===== src/rtl/tlp_arb_pkg.sv =====
// rtl/tlp_arb_pkg.sv - shared types and constants for the TLP transmit arbiter
// Contents: source-select enum, arbiter state enum, default widths,
// credit counter width, run counter width and its saturating increment.
package tlp_arb_pkg;

    localparam int HDR_W_DEF  = 96;
    localparam int DATA_W_DEF = 128;
    localparam int CRD_W      = 8;
    localparam int RUN_W      = 4;

    typedef enum logic {
        SRC_P   = 1'b0,
        SRC_CPL = 1'b1
    } tlp_src_e;

    typedef enum logic {
        OWN_P   = 1'b0,
        OWN_CPL = 1'b1
    } arb_state_e;

    // Run counter saturates so a long uncontested streak never wraps back
    // below the weight and accidentally starves the other class.
    function automatic logic [RUN_W-1:0] run_inc(input logic [RUN_W-1:0] r);
        return (&r) ? r : r + 1'b1;
    endfunction

endpackage


===== src/rtl/tlp_crd_counter.sv =====
// rtl/tlp_crd_counter.sv - per-class flow-control credit counter
// Ports: clk, rst_n (async, active-high), consume (credit used by an accept),
// ret (credit returned), cnt (current credits), nonzero (cnt != 0),
// err (sticky: return arrived while already holding INIT credits).
module tlp_crd_counter
    import tlp_arb_pkg::*;
#(
    parameter int INIT = 8
) (
    input  logic             clk,
    input  logic             rst_n,
    input  logic             consume,
    input  logic             ret,
    output logic [CRD_W-1:0] cnt,
    output logic             nonzero,
    output logic             err
);

    localparam logic [CRD_W-1:0] INIT_V = CRD_W'(INIT);

    always_ff @(posedge clk or posedge rst_n) begin
        if (rst_n) begin
            cnt <= INIT_V;
            err <= 1'b0;
        end else if (consume && !ret) begin
            cnt <= cnt - 1'b1;
        end else if (ret && !consume) begin
            // A return with nothing outstanding is a link-partner bug:
            // keep the count sane and flag it until the next reset.
            if (cnt == INIT_V) begin
                err <= 1'b1;
            end else begin
                cnt <= cnt + 1'b1;
            end
        end
    end

    assign nonzero = |cnt;

endmodule


===== src/rtl/tlp_tx_arbiter.sv =====
// rtl/tlp_tx_arbiter.sv - weighted round-robin P/CPL arbiter onto the TLP tx port
// Ports: clk, rst_n (async, active-high); P and CPL requesters
// (valid/ready/hdr/data) plus credit-return pulses; registered output
// tlp_valid/tlp_ready/tlp_hdr/tlp_data/tlp_src; p_crd/cpl_crd credit counts;
// crd_err sticky credit-overflow flag.
// Optional macro TLP_ARB_STATS_EN adds p_grant_cnt, cpl_grant_cnt, stall_cnt.
module tlp_tx_arbiter
    import tlp_arb_pkg::*;
#(
    parameter int HDR_W        = HDR_W_DEF,
    parameter int DATA_W       = DATA_W_DEF,
    parameter int P_CRD_INIT   = 8,
    parameter int CPL_CRD_INIT = 8,
    parameter int P_WEIGHT     = 2,
    parameter int CPL_WEIGHT   = 1
) (
    input  logic              clk,
    input  logic              rst_n,
    input  logic              p_valid,
    output logic              p_ready,
    input  logic [HDR_W-1:0]  p_hdr,
    input  logic [DATA_W-1:0] p_data,
    input  logic              cpl_valid,
    output logic              cpl_ready,
    input  logic [HDR_W-1:0]  cpl_hdr,
    input  logic [DATA_W-1:0] cpl_data,
    input  logic              p_crd_ret,
    input  logic              cpl_crd_ret,
    output logic              tlp_valid,
    input  logic              tlp_ready,
    output logic [HDR_W-1:0]  tlp_hdr,
    output logic [DATA_W-1:0] tlp_data,
    output logic              tlp_src,
    output logic [CRD_W-1:0]  p_crd,
    output logic [CRD_W-1:0]  cpl_crd,
    output logic              crd_err
`ifdef TLP_ARB_STATS_EN
    ,
    output logic [31:0]       p_grant_cnt,
    output logic [31:0]       cpl_grant_cnt,
    output logic [31:0]       stall_cnt
`endif
);

    localparam logic [RUN_W-1:0] P_WT   = RUN_W'(P_WEIGHT);
    localparam logic [RUN_W-1:0] CPL_WT = RUN_W'(CPL_WEIGHT);

    arb_state_e       state, state_n;
    logic [RUN_W-1:0] run, run_n;
    logic             grant_p, grant_c;
    logic             p_nz, c_nz, p_err, c_err;
    logic             p_elig, c_elig, slot_free;
    tlp_src_e         src_q;

    assign p_elig    = p_valid && p_nz;
    assign c_elig    = cpl_valid && c_nz;
    assign slot_free = !tlp_valid || tlp_ready;

    always_ff @(posedge clk or posedge rst_n) begin
        if (rst_n) begin
            state <= OWN_P;
            run   <= '0;
        end else begin
            state <= state_n;
            run   <= run_n;
        end
    end

    // The weight only caps a streak while the other class is waiting;
    // an uncontested owner keeps the port with no idle gaps.
    always_comb begin
        state_n = state;
        run_n   = run;
        grant_p = 1'b0;
        grant_c = 1'b0;
        if (slot_free && !rst_n) begin
            case (state)
                OWN_P: begin
                    if (p_elig && (!c_elig || run < P_WT)) begin
                        grant_p = 1'b1;
                        run_n   = run_inc(run);
                    end else if (c_elig) begin
                        grant_c = 1'b1;
                        state_n = OWN_CPL;
                        run_n   = RUN_W'(1);
                    end
                end
                OWN_CPL: begin
                    if (c_elig && (!p_elig || run < CPL_WT)) begin
                        grant_c = 1'b1;
                        run_n   = run_inc(run);
                    end else if (p_elig) begin
                        grant_p = 1'b1;
                        state_n = OWN_P;
                        run_n   = RUN_W'(1);
                    end
                end
                default: begin
                    state_n = OWN_P;
                    run_n   = '0;
                end
            endcase
        end
    end

    assign p_ready   = grant_p;
    assign cpl_ready = grant_c;

    always_ff @(posedge clk or posedge rst_n) begin
        if (rst_n) begin
            tlp_valid <= 1'b0;
            tlp_hdr   <= '0;
            tlp_data  <= '0;
            src_q     <= SRC_P;
        end else if (grant_p || grant_c) begin
            tlp_valid <= 1'b1;
            tlp_hdr   <= grant_c ? cpl_hdr  : p_hdr;
            tlp_data  <= grant_c ? cpl_data : p_data;
            src_q     <= grant_c ? SRC_CPL  : SRC_P;
        end else if (tlp_ready) begin
            tlp_valid <= 1'b0;
        end
    end

    assign tlp_src = src_q;

    tlp_crd_counter #(.INIT(P_CRD_INIT)) u_p_crd (
        .clk     (clk),
        .rst_n   (rst_n),
        .consume (grant_p),
        .ret     (p_crd_ret),
        .cnt     (p_crd),
        .nonzero (p_nz),
        .err     (p_err)
    );

    tlp_crd_counter #(.INIT(CPL_CRD_INIT)) u_cpl_crd (
        .clk     (clk),
        .rst_n   (rst_n),
        .consume (grant_c),
        .ret     (cpl_crd_ret),
        .cnt     (cpl_crd),
        .nonzero (c_nz),
        .err     (c_err)
    );

    assign crd_err = p_err | c_err;

`ifdef TLP_ARB_STATS_EN
    always_ff @(posedge clk or posedge rst_n) begin
        if (rst_n) begin
            p_grant_cnt   <= '0;
            cpl_grant_cnt <= '0;
            stall_cnt     <= '0;
        end else begin
            if (grant_p)
                p_grant_cnt <= p_grant_cnt + 32'd1;
            if (grant_c)
                cpl_grant_cnt <= cpl_grant_cnt + 32'd1;
            if (tlp_valid && !tlp_ready)
                stall_cnt <= stall_cnt + 32'd1;
        end
    end
`endif

endmodule


===== config.mk =====
export PLATFORM = ihp-sg13g2
export DESIGN_NAME = tlp_tx_arbiter
export DESIGN_NICKNAME = d
export VERILOG_FILES = /design/src/rtl/tlp_arb_pkg.sv /design/src/rtl/tlp_crd_counter.sv /design/src/rtl/tlp_tx_arbiter.sv
export SDC_FILE = /design/constraint.sdc
export NUM_CORES = 1
export LEC_CHECK = 0
export BUFFER_PORTS_ARGS = -buffer_cell sg13g2_buf_2
export CORE_MARGIN = 18
export CORE_UTILIZATION = 48
export CTS_BUF_LIST = sg13g2_buf_8
export CTS_CLUSTER_DIAMETER = 150
export DETAILED_ROUTE_END_ITERATION = 16
export PLACE_DENSITY = 0.83
export SLEW_MARGIN = 20
export SYNTH_ARGS = -nofsm -noshare
export SYNTH_HDL_FRONTEND = slang
export SYNTH_SLANG_ARGS = --single-unit

===== constraint.sdc =====
create_clock -name clk -period 9.5 [get_ports clk]
set_input_delay 2.85 -clock clk [delete_from_list [all_inputs] [get_ports clk]]
set_output_delay 2.85 -clock clk [all_outputs]
set_load 0.01 [all_outputs]

# After elaboration in Yosys (flattened, before gate mapping)
# Cells that the tools add are included.
# word_totals
ff_bits	249
in_bits	455
out_inout_bits	245
word_cells	89
# classes
n_addsub	5
n_lt_le_gt_ge	2
eq_ne	6
n_mux	30
n_bitwise	4
reduce_logical	32
# op_table
cell	n
two-way mux 128 bit	1
two-way mux 96 bit	1
two-way mux 8 bit	6
two-way mux 4 bit	5
adder 8 x 1 -> 8 bit (second input constant)	2
equality test 8 x 4 -> 1 bit (second input constant)	2
OR reduction 8 bit	2
subtractor 8 x 1 -> 8 bit (second input constant)	2
two-way mux 1 bit	13
logical AND 1 bit	9
AND reduction 3 bit	3
logical NOT 1 bit	8
one-hot mux 4 bit (2 select lines)	1
one-hot mux 1 bit (2 select lines)	3
nonzero test 2 bit	3
adder 4 x 1 -> 4 bit (second input constant)	1
logical OR 1 bit	4
less-than comparator 4 x 1 -> 1 bit (second input constant)	1
less-than comparator 4 x 2 -> 1 bit (second input constant)	1
!= test 2 x 1 -> 1 bit (second input constant)	2
AND reduction 2 bit	2
AND reduction 4 bit	1
!= test 3 x 1 -> 1 bit (second input constant)	1
!= test 3 bit (second input constant)	1
2 further kinds	4

# Depth between registers and ports, before layout
# logic_depth
depth_word	12
mapped_depth	14
ltp_nobuf	7

# Modules after synthesis
# Synthesis repeated with hierarchy kept, for this count alone.
# hier_totals
cells_unflattened	1948
hier_area_um2	28834.1
# by_module_without_submodules
mod	n_inst	cells_per_inst	area_each_um2	seq_area_each_um2
tlp_tx_arbiter	1	1832	26849.4	11316.4
tlp_crd_counter	2	58	992.3	440.9

# Worst setup path after synthesis
# Ideal clock, no wire load.
# synth_timing
path_type	input-to-output
from	in tlp_ready
to	out p_ready
t_arrival_ns	3.724
t_required_ns	6.650
slack_ns	2.926
path_stages	10
path_buffers	5
path_cell_list	nor2b_1 -> nor2_2 -> nand3_1 -> buf_8 -> or2_1 -> buf_2 -> inv_4 -> buf_16 -> buf_16 -> buf_4
# synth_via
elab_chain_cells	3
# synth_rtl
item	line_no	text
from (decl)	tlp_tx_arbiter.sv:30	input logic tlp_ready,
logical OR 1 bit	tlp_tx_arbiter.sv:57	assign slot_free = !tlp_valid || tlp_ready;
logical AND 1 bit	tlp_tx_arbiter.sv:76	if (slot_free && !rst_n) begin
two-way mux 1 bit	tlp_tx_arbiter.sv:76	
to (decl)	tlp_tx_arbiter.sv:20	output logic p_ready,
# No other way between the ends.

# Worst setup path in the final report
# Same ends and word-level chain as after synthesis.

==> flow_metrics.tcl <==
set metrics [dict create \
    dieArea_um2 64230 \
    cp.arrival_ns 3.76 \
    min-delay-start "u_cpl_crd.cnt[7]$_DFFE_PP0P_" \
    row_count 57 \
    drc_errors 0 \
    cp-start-kind "input port" \
    min_period_over_period 0.6956 \
    cts_setup_buffers 0 \
    dpl-instance-area_um2 28830 \
    crit_path_end_kind "output pin" \
    period_needed_ns 6.608 \
    vias 11578 \
    fmax_ghz 0.1513 \
    layout_common_cells "buf_2, mux2_1, dfrbpq_1" \
    cts_sinks 249 \
    antenna_left 0 \
    power.density_nw_per_um2 143.9 \
    cts-root-buf "buf_8" \
    vias_per_cell 6.018 \
    setup_viol_count_final 0 \
    netlist_area_um2 22690 \
    htree_levels 3 \
    syn_inst 1122 \
    avgSynthCellArea_um2 20.23 \
    status "completed" \
    pwr-share-seq 0.544 \
    layout.cells.most_common "buf_2" \
    netSwitchingFraction 0.2607 \
    ys_seq_area_frac 0.5376 \
    crit_type "input port to output pin" \
    relSlewSlack 0.8709 \
    grt_pass1_wl_um 95520 \
    power_frac_comb 0.320 \
    reg2reg_from "u_p_crd.cnt[0]$_DFFE_PP0P_" \
    nNetsFinal 2379 \
    cts_hold_buffers 0 \
    skew_ns 0.007230 \
    startpoint "tlp_ready" \
    start_util 0.4854 \
    cts.path.max_buffers 3 \
    synth_comb_area_leader "multiplexers" \
    area_delta_synth_final_pct 31.42 \
    grt_max_degree 9 \
    drt_iter0_drc 677 \
    clkPwrFrac 0.136 \
    syn_nets 1577 \
    slew_violations 0 \
    synth-simple-area-share 0.06510 \
    grt_use_total 0.1308 \
    synth_xor_area_frac 0.008957 \
    finalHoldViolCount 0 \
    p_int_mw 3.171 \
    antenna_found_initial 0 \
    cts-resized-gates 0 \
    fin_area_um2 29820 \
    synth_warnings 1 \
    post-dp-hpwl_um 56690 \
    well_tap_count 0 \
    grt_pass1_vias 11976 \
    ys_ff_latch 249 \
    max-vdd-ir-drop_v 0.002000 \
    hold_path.class "flip-flop to flip-flop" \
    cp.required_ns 6.65 \
    cts_buffers 41 \
    die_h_um 253.4 \
    synth.area.mux_share 0.2056 \
    routed_wl_um 66390 \
    maxCapViolations 0 \
    fillCellCount 2216 \
    diodes 0 \
    drive_gt1_frac 0.3903 \
    final_util 0.6380 \
    setup_tns_ns 0 \
    insertion_delay_ns 0.27 \
    rsz0062_at_grt "false" \
    gp_congestion 0.6492 \
    p_sw_mw 1.119 \
    design.core.area_um2 46750 \
    synth_cell_types 33 \
    wl_per_cell_um 34.50 \
    drt_pass1_iterations 4 \
    synth_compound_area_frac 0.1001 \
    power.leakage_nw 1297 \
    worstPathMaxFanout 7 \
    io_buffers 699 \
    holdWs_ns 0.2915 \
    clkTransAtPathRegs_ns 0.03 \
    gr-total-overflow 0 \
    drv_fanout 0 \
    cts_tree "built" \
    ios 700 \
    die_x_um 253.4 \
    tightest_slew_ns 0.3236 \
    ff2ff_setup_slack_ns 6.55 \
]
-- routing by layer --
layer,global-route usage,wire length (um),vias to the layer above,share of wire
Metal5,0,23,-,0.00035
Metal4,0.005524,2865,5,0.043
Metal3,0.2068,29430,389,0.44
Metal2,0.3240,34070,5488,0.51
Metal1,-,-,5696,-
-- per-stage QoR --
stage | std cells | power (mW) | worst slack, ns
floorplan | 1122 | 3.085 | 2.234
global placement | 1881 | 3.651 | 2.932
detailed placement | 1881 | 3.706 | 2.897
CTS | 1924 | 4.293 | 2.896
global route | 1924 | 4.473 | 2.829
finish | 1924 | 4.291 | 2.892
-- sequential cells by signal, indices dropped and copies added, names as in the netlist --
register       cells
state              1
u_p_crd.err        1
u_cpl_crd.cnt      8
u_p_crd.cnt        8
tlp_valid          1
u_cpl_crd.err      1
tlp_data         128
run                4
tlp_hdr           96
tlp_src            1
-- synthesized netlist by cell type, drive strengths merged --
cell | instances | share of area
mux2 | 257 | 0.21
dfrbpq | 249 | 0.54
inv | 112 | 0.027
nand2 | 110 | 0.035
a22oi | 109 | 0.052
a21oi | 107 | 0.043
buf | 85 | 0.055
nor3 | 15 | 0.0073
nor2 | 13 | 0.0043
xnor2 | 11 | 0.0070
nand3 | 9 | 0.0036
and2 | 8 | 0.0032
o21ai | 6 | 0.0024
a21o | 5 | 0.0028
nand2b | 5 | 0.0020
or2 | 5 | 0.0020
nand4 | 3 | 0.0014
nor4 | 3 | 0.0024
xor2 | 3 | 0.0019
nor2b | 2 | 0.00080
or3 | 2 | 0.0011
and3 | 1 | 0.00056
nand3b | 1 | 0.00056
or4 | 1 | 0.00064
-- power by group through the flow --
stage	registers [mW]	clock network (mW)	logic, mW
after floorplan	2.41	0	0.671
after global placement	2.32	0	1.33
after detailed placement	2.34	0	1.37
after CTS	2.33	0.589	1.37
after global routing	2.37	0.626	1.47
final	2.33	0.584	1.37
-- worst max-delay path, cell delays in order --
cell	delay [ns]
buf_2	0.06
nor2b_1	0.07
nor2_2	0.15
nand3_1	0.24
or2_1	0.25
inv_4	0.05
buf_2	0.09
-- logic make-up (layout without fill, tap and decap cells) --
family	after synthesis	in the layout
AOI/OAI and AO/OA	227	227
DFF	249	249
buffers and inverters	197	999
muxes	257	257
and+or+nand+nor	178	178
xor gates and xnor gates	14	14
-- area by class of cell --
| type | count | area, um^2 | share of cell area |
|---|---|---|---|
| flip-flops and latches | 249 | 12200 | 0.4090 |
| multi-input cells | 676 | 8620 | 0.2890 |
| repair buffers | 844 | 7394 | 0.2479 |
| clock buffers | 41 | 967.1 | 0.03243 |
| inverters | 112 | 620.5 | 0.02081 |
| clock inverters | 2 | 23.59 | 0.0007909 |
-- worst paths after layout --
| path | endpoint | cells after the start |
|---|---|---|
| worst max-delay path | p_ready | 7 |
| worst min-delay path | u_cpl_crd.cnt[7]$_DFFE_PP0P_ | 1 |
| worst max register to register | tlp_hdr[33]$_DFFE_PP0P_ | 15 |
| worst min register to register | u_cpl_crd.cnt[7]$_DFFE_PP0P_ | 1 |
| max in group asynchronous | tlp_data[21]$_DFFE_PP0P_ | 9 |
| min in group asynchronous | tlp_hdr[82]$_DFFE_PP0P_ | 2 |
Power figures use the tool's default switching activity.
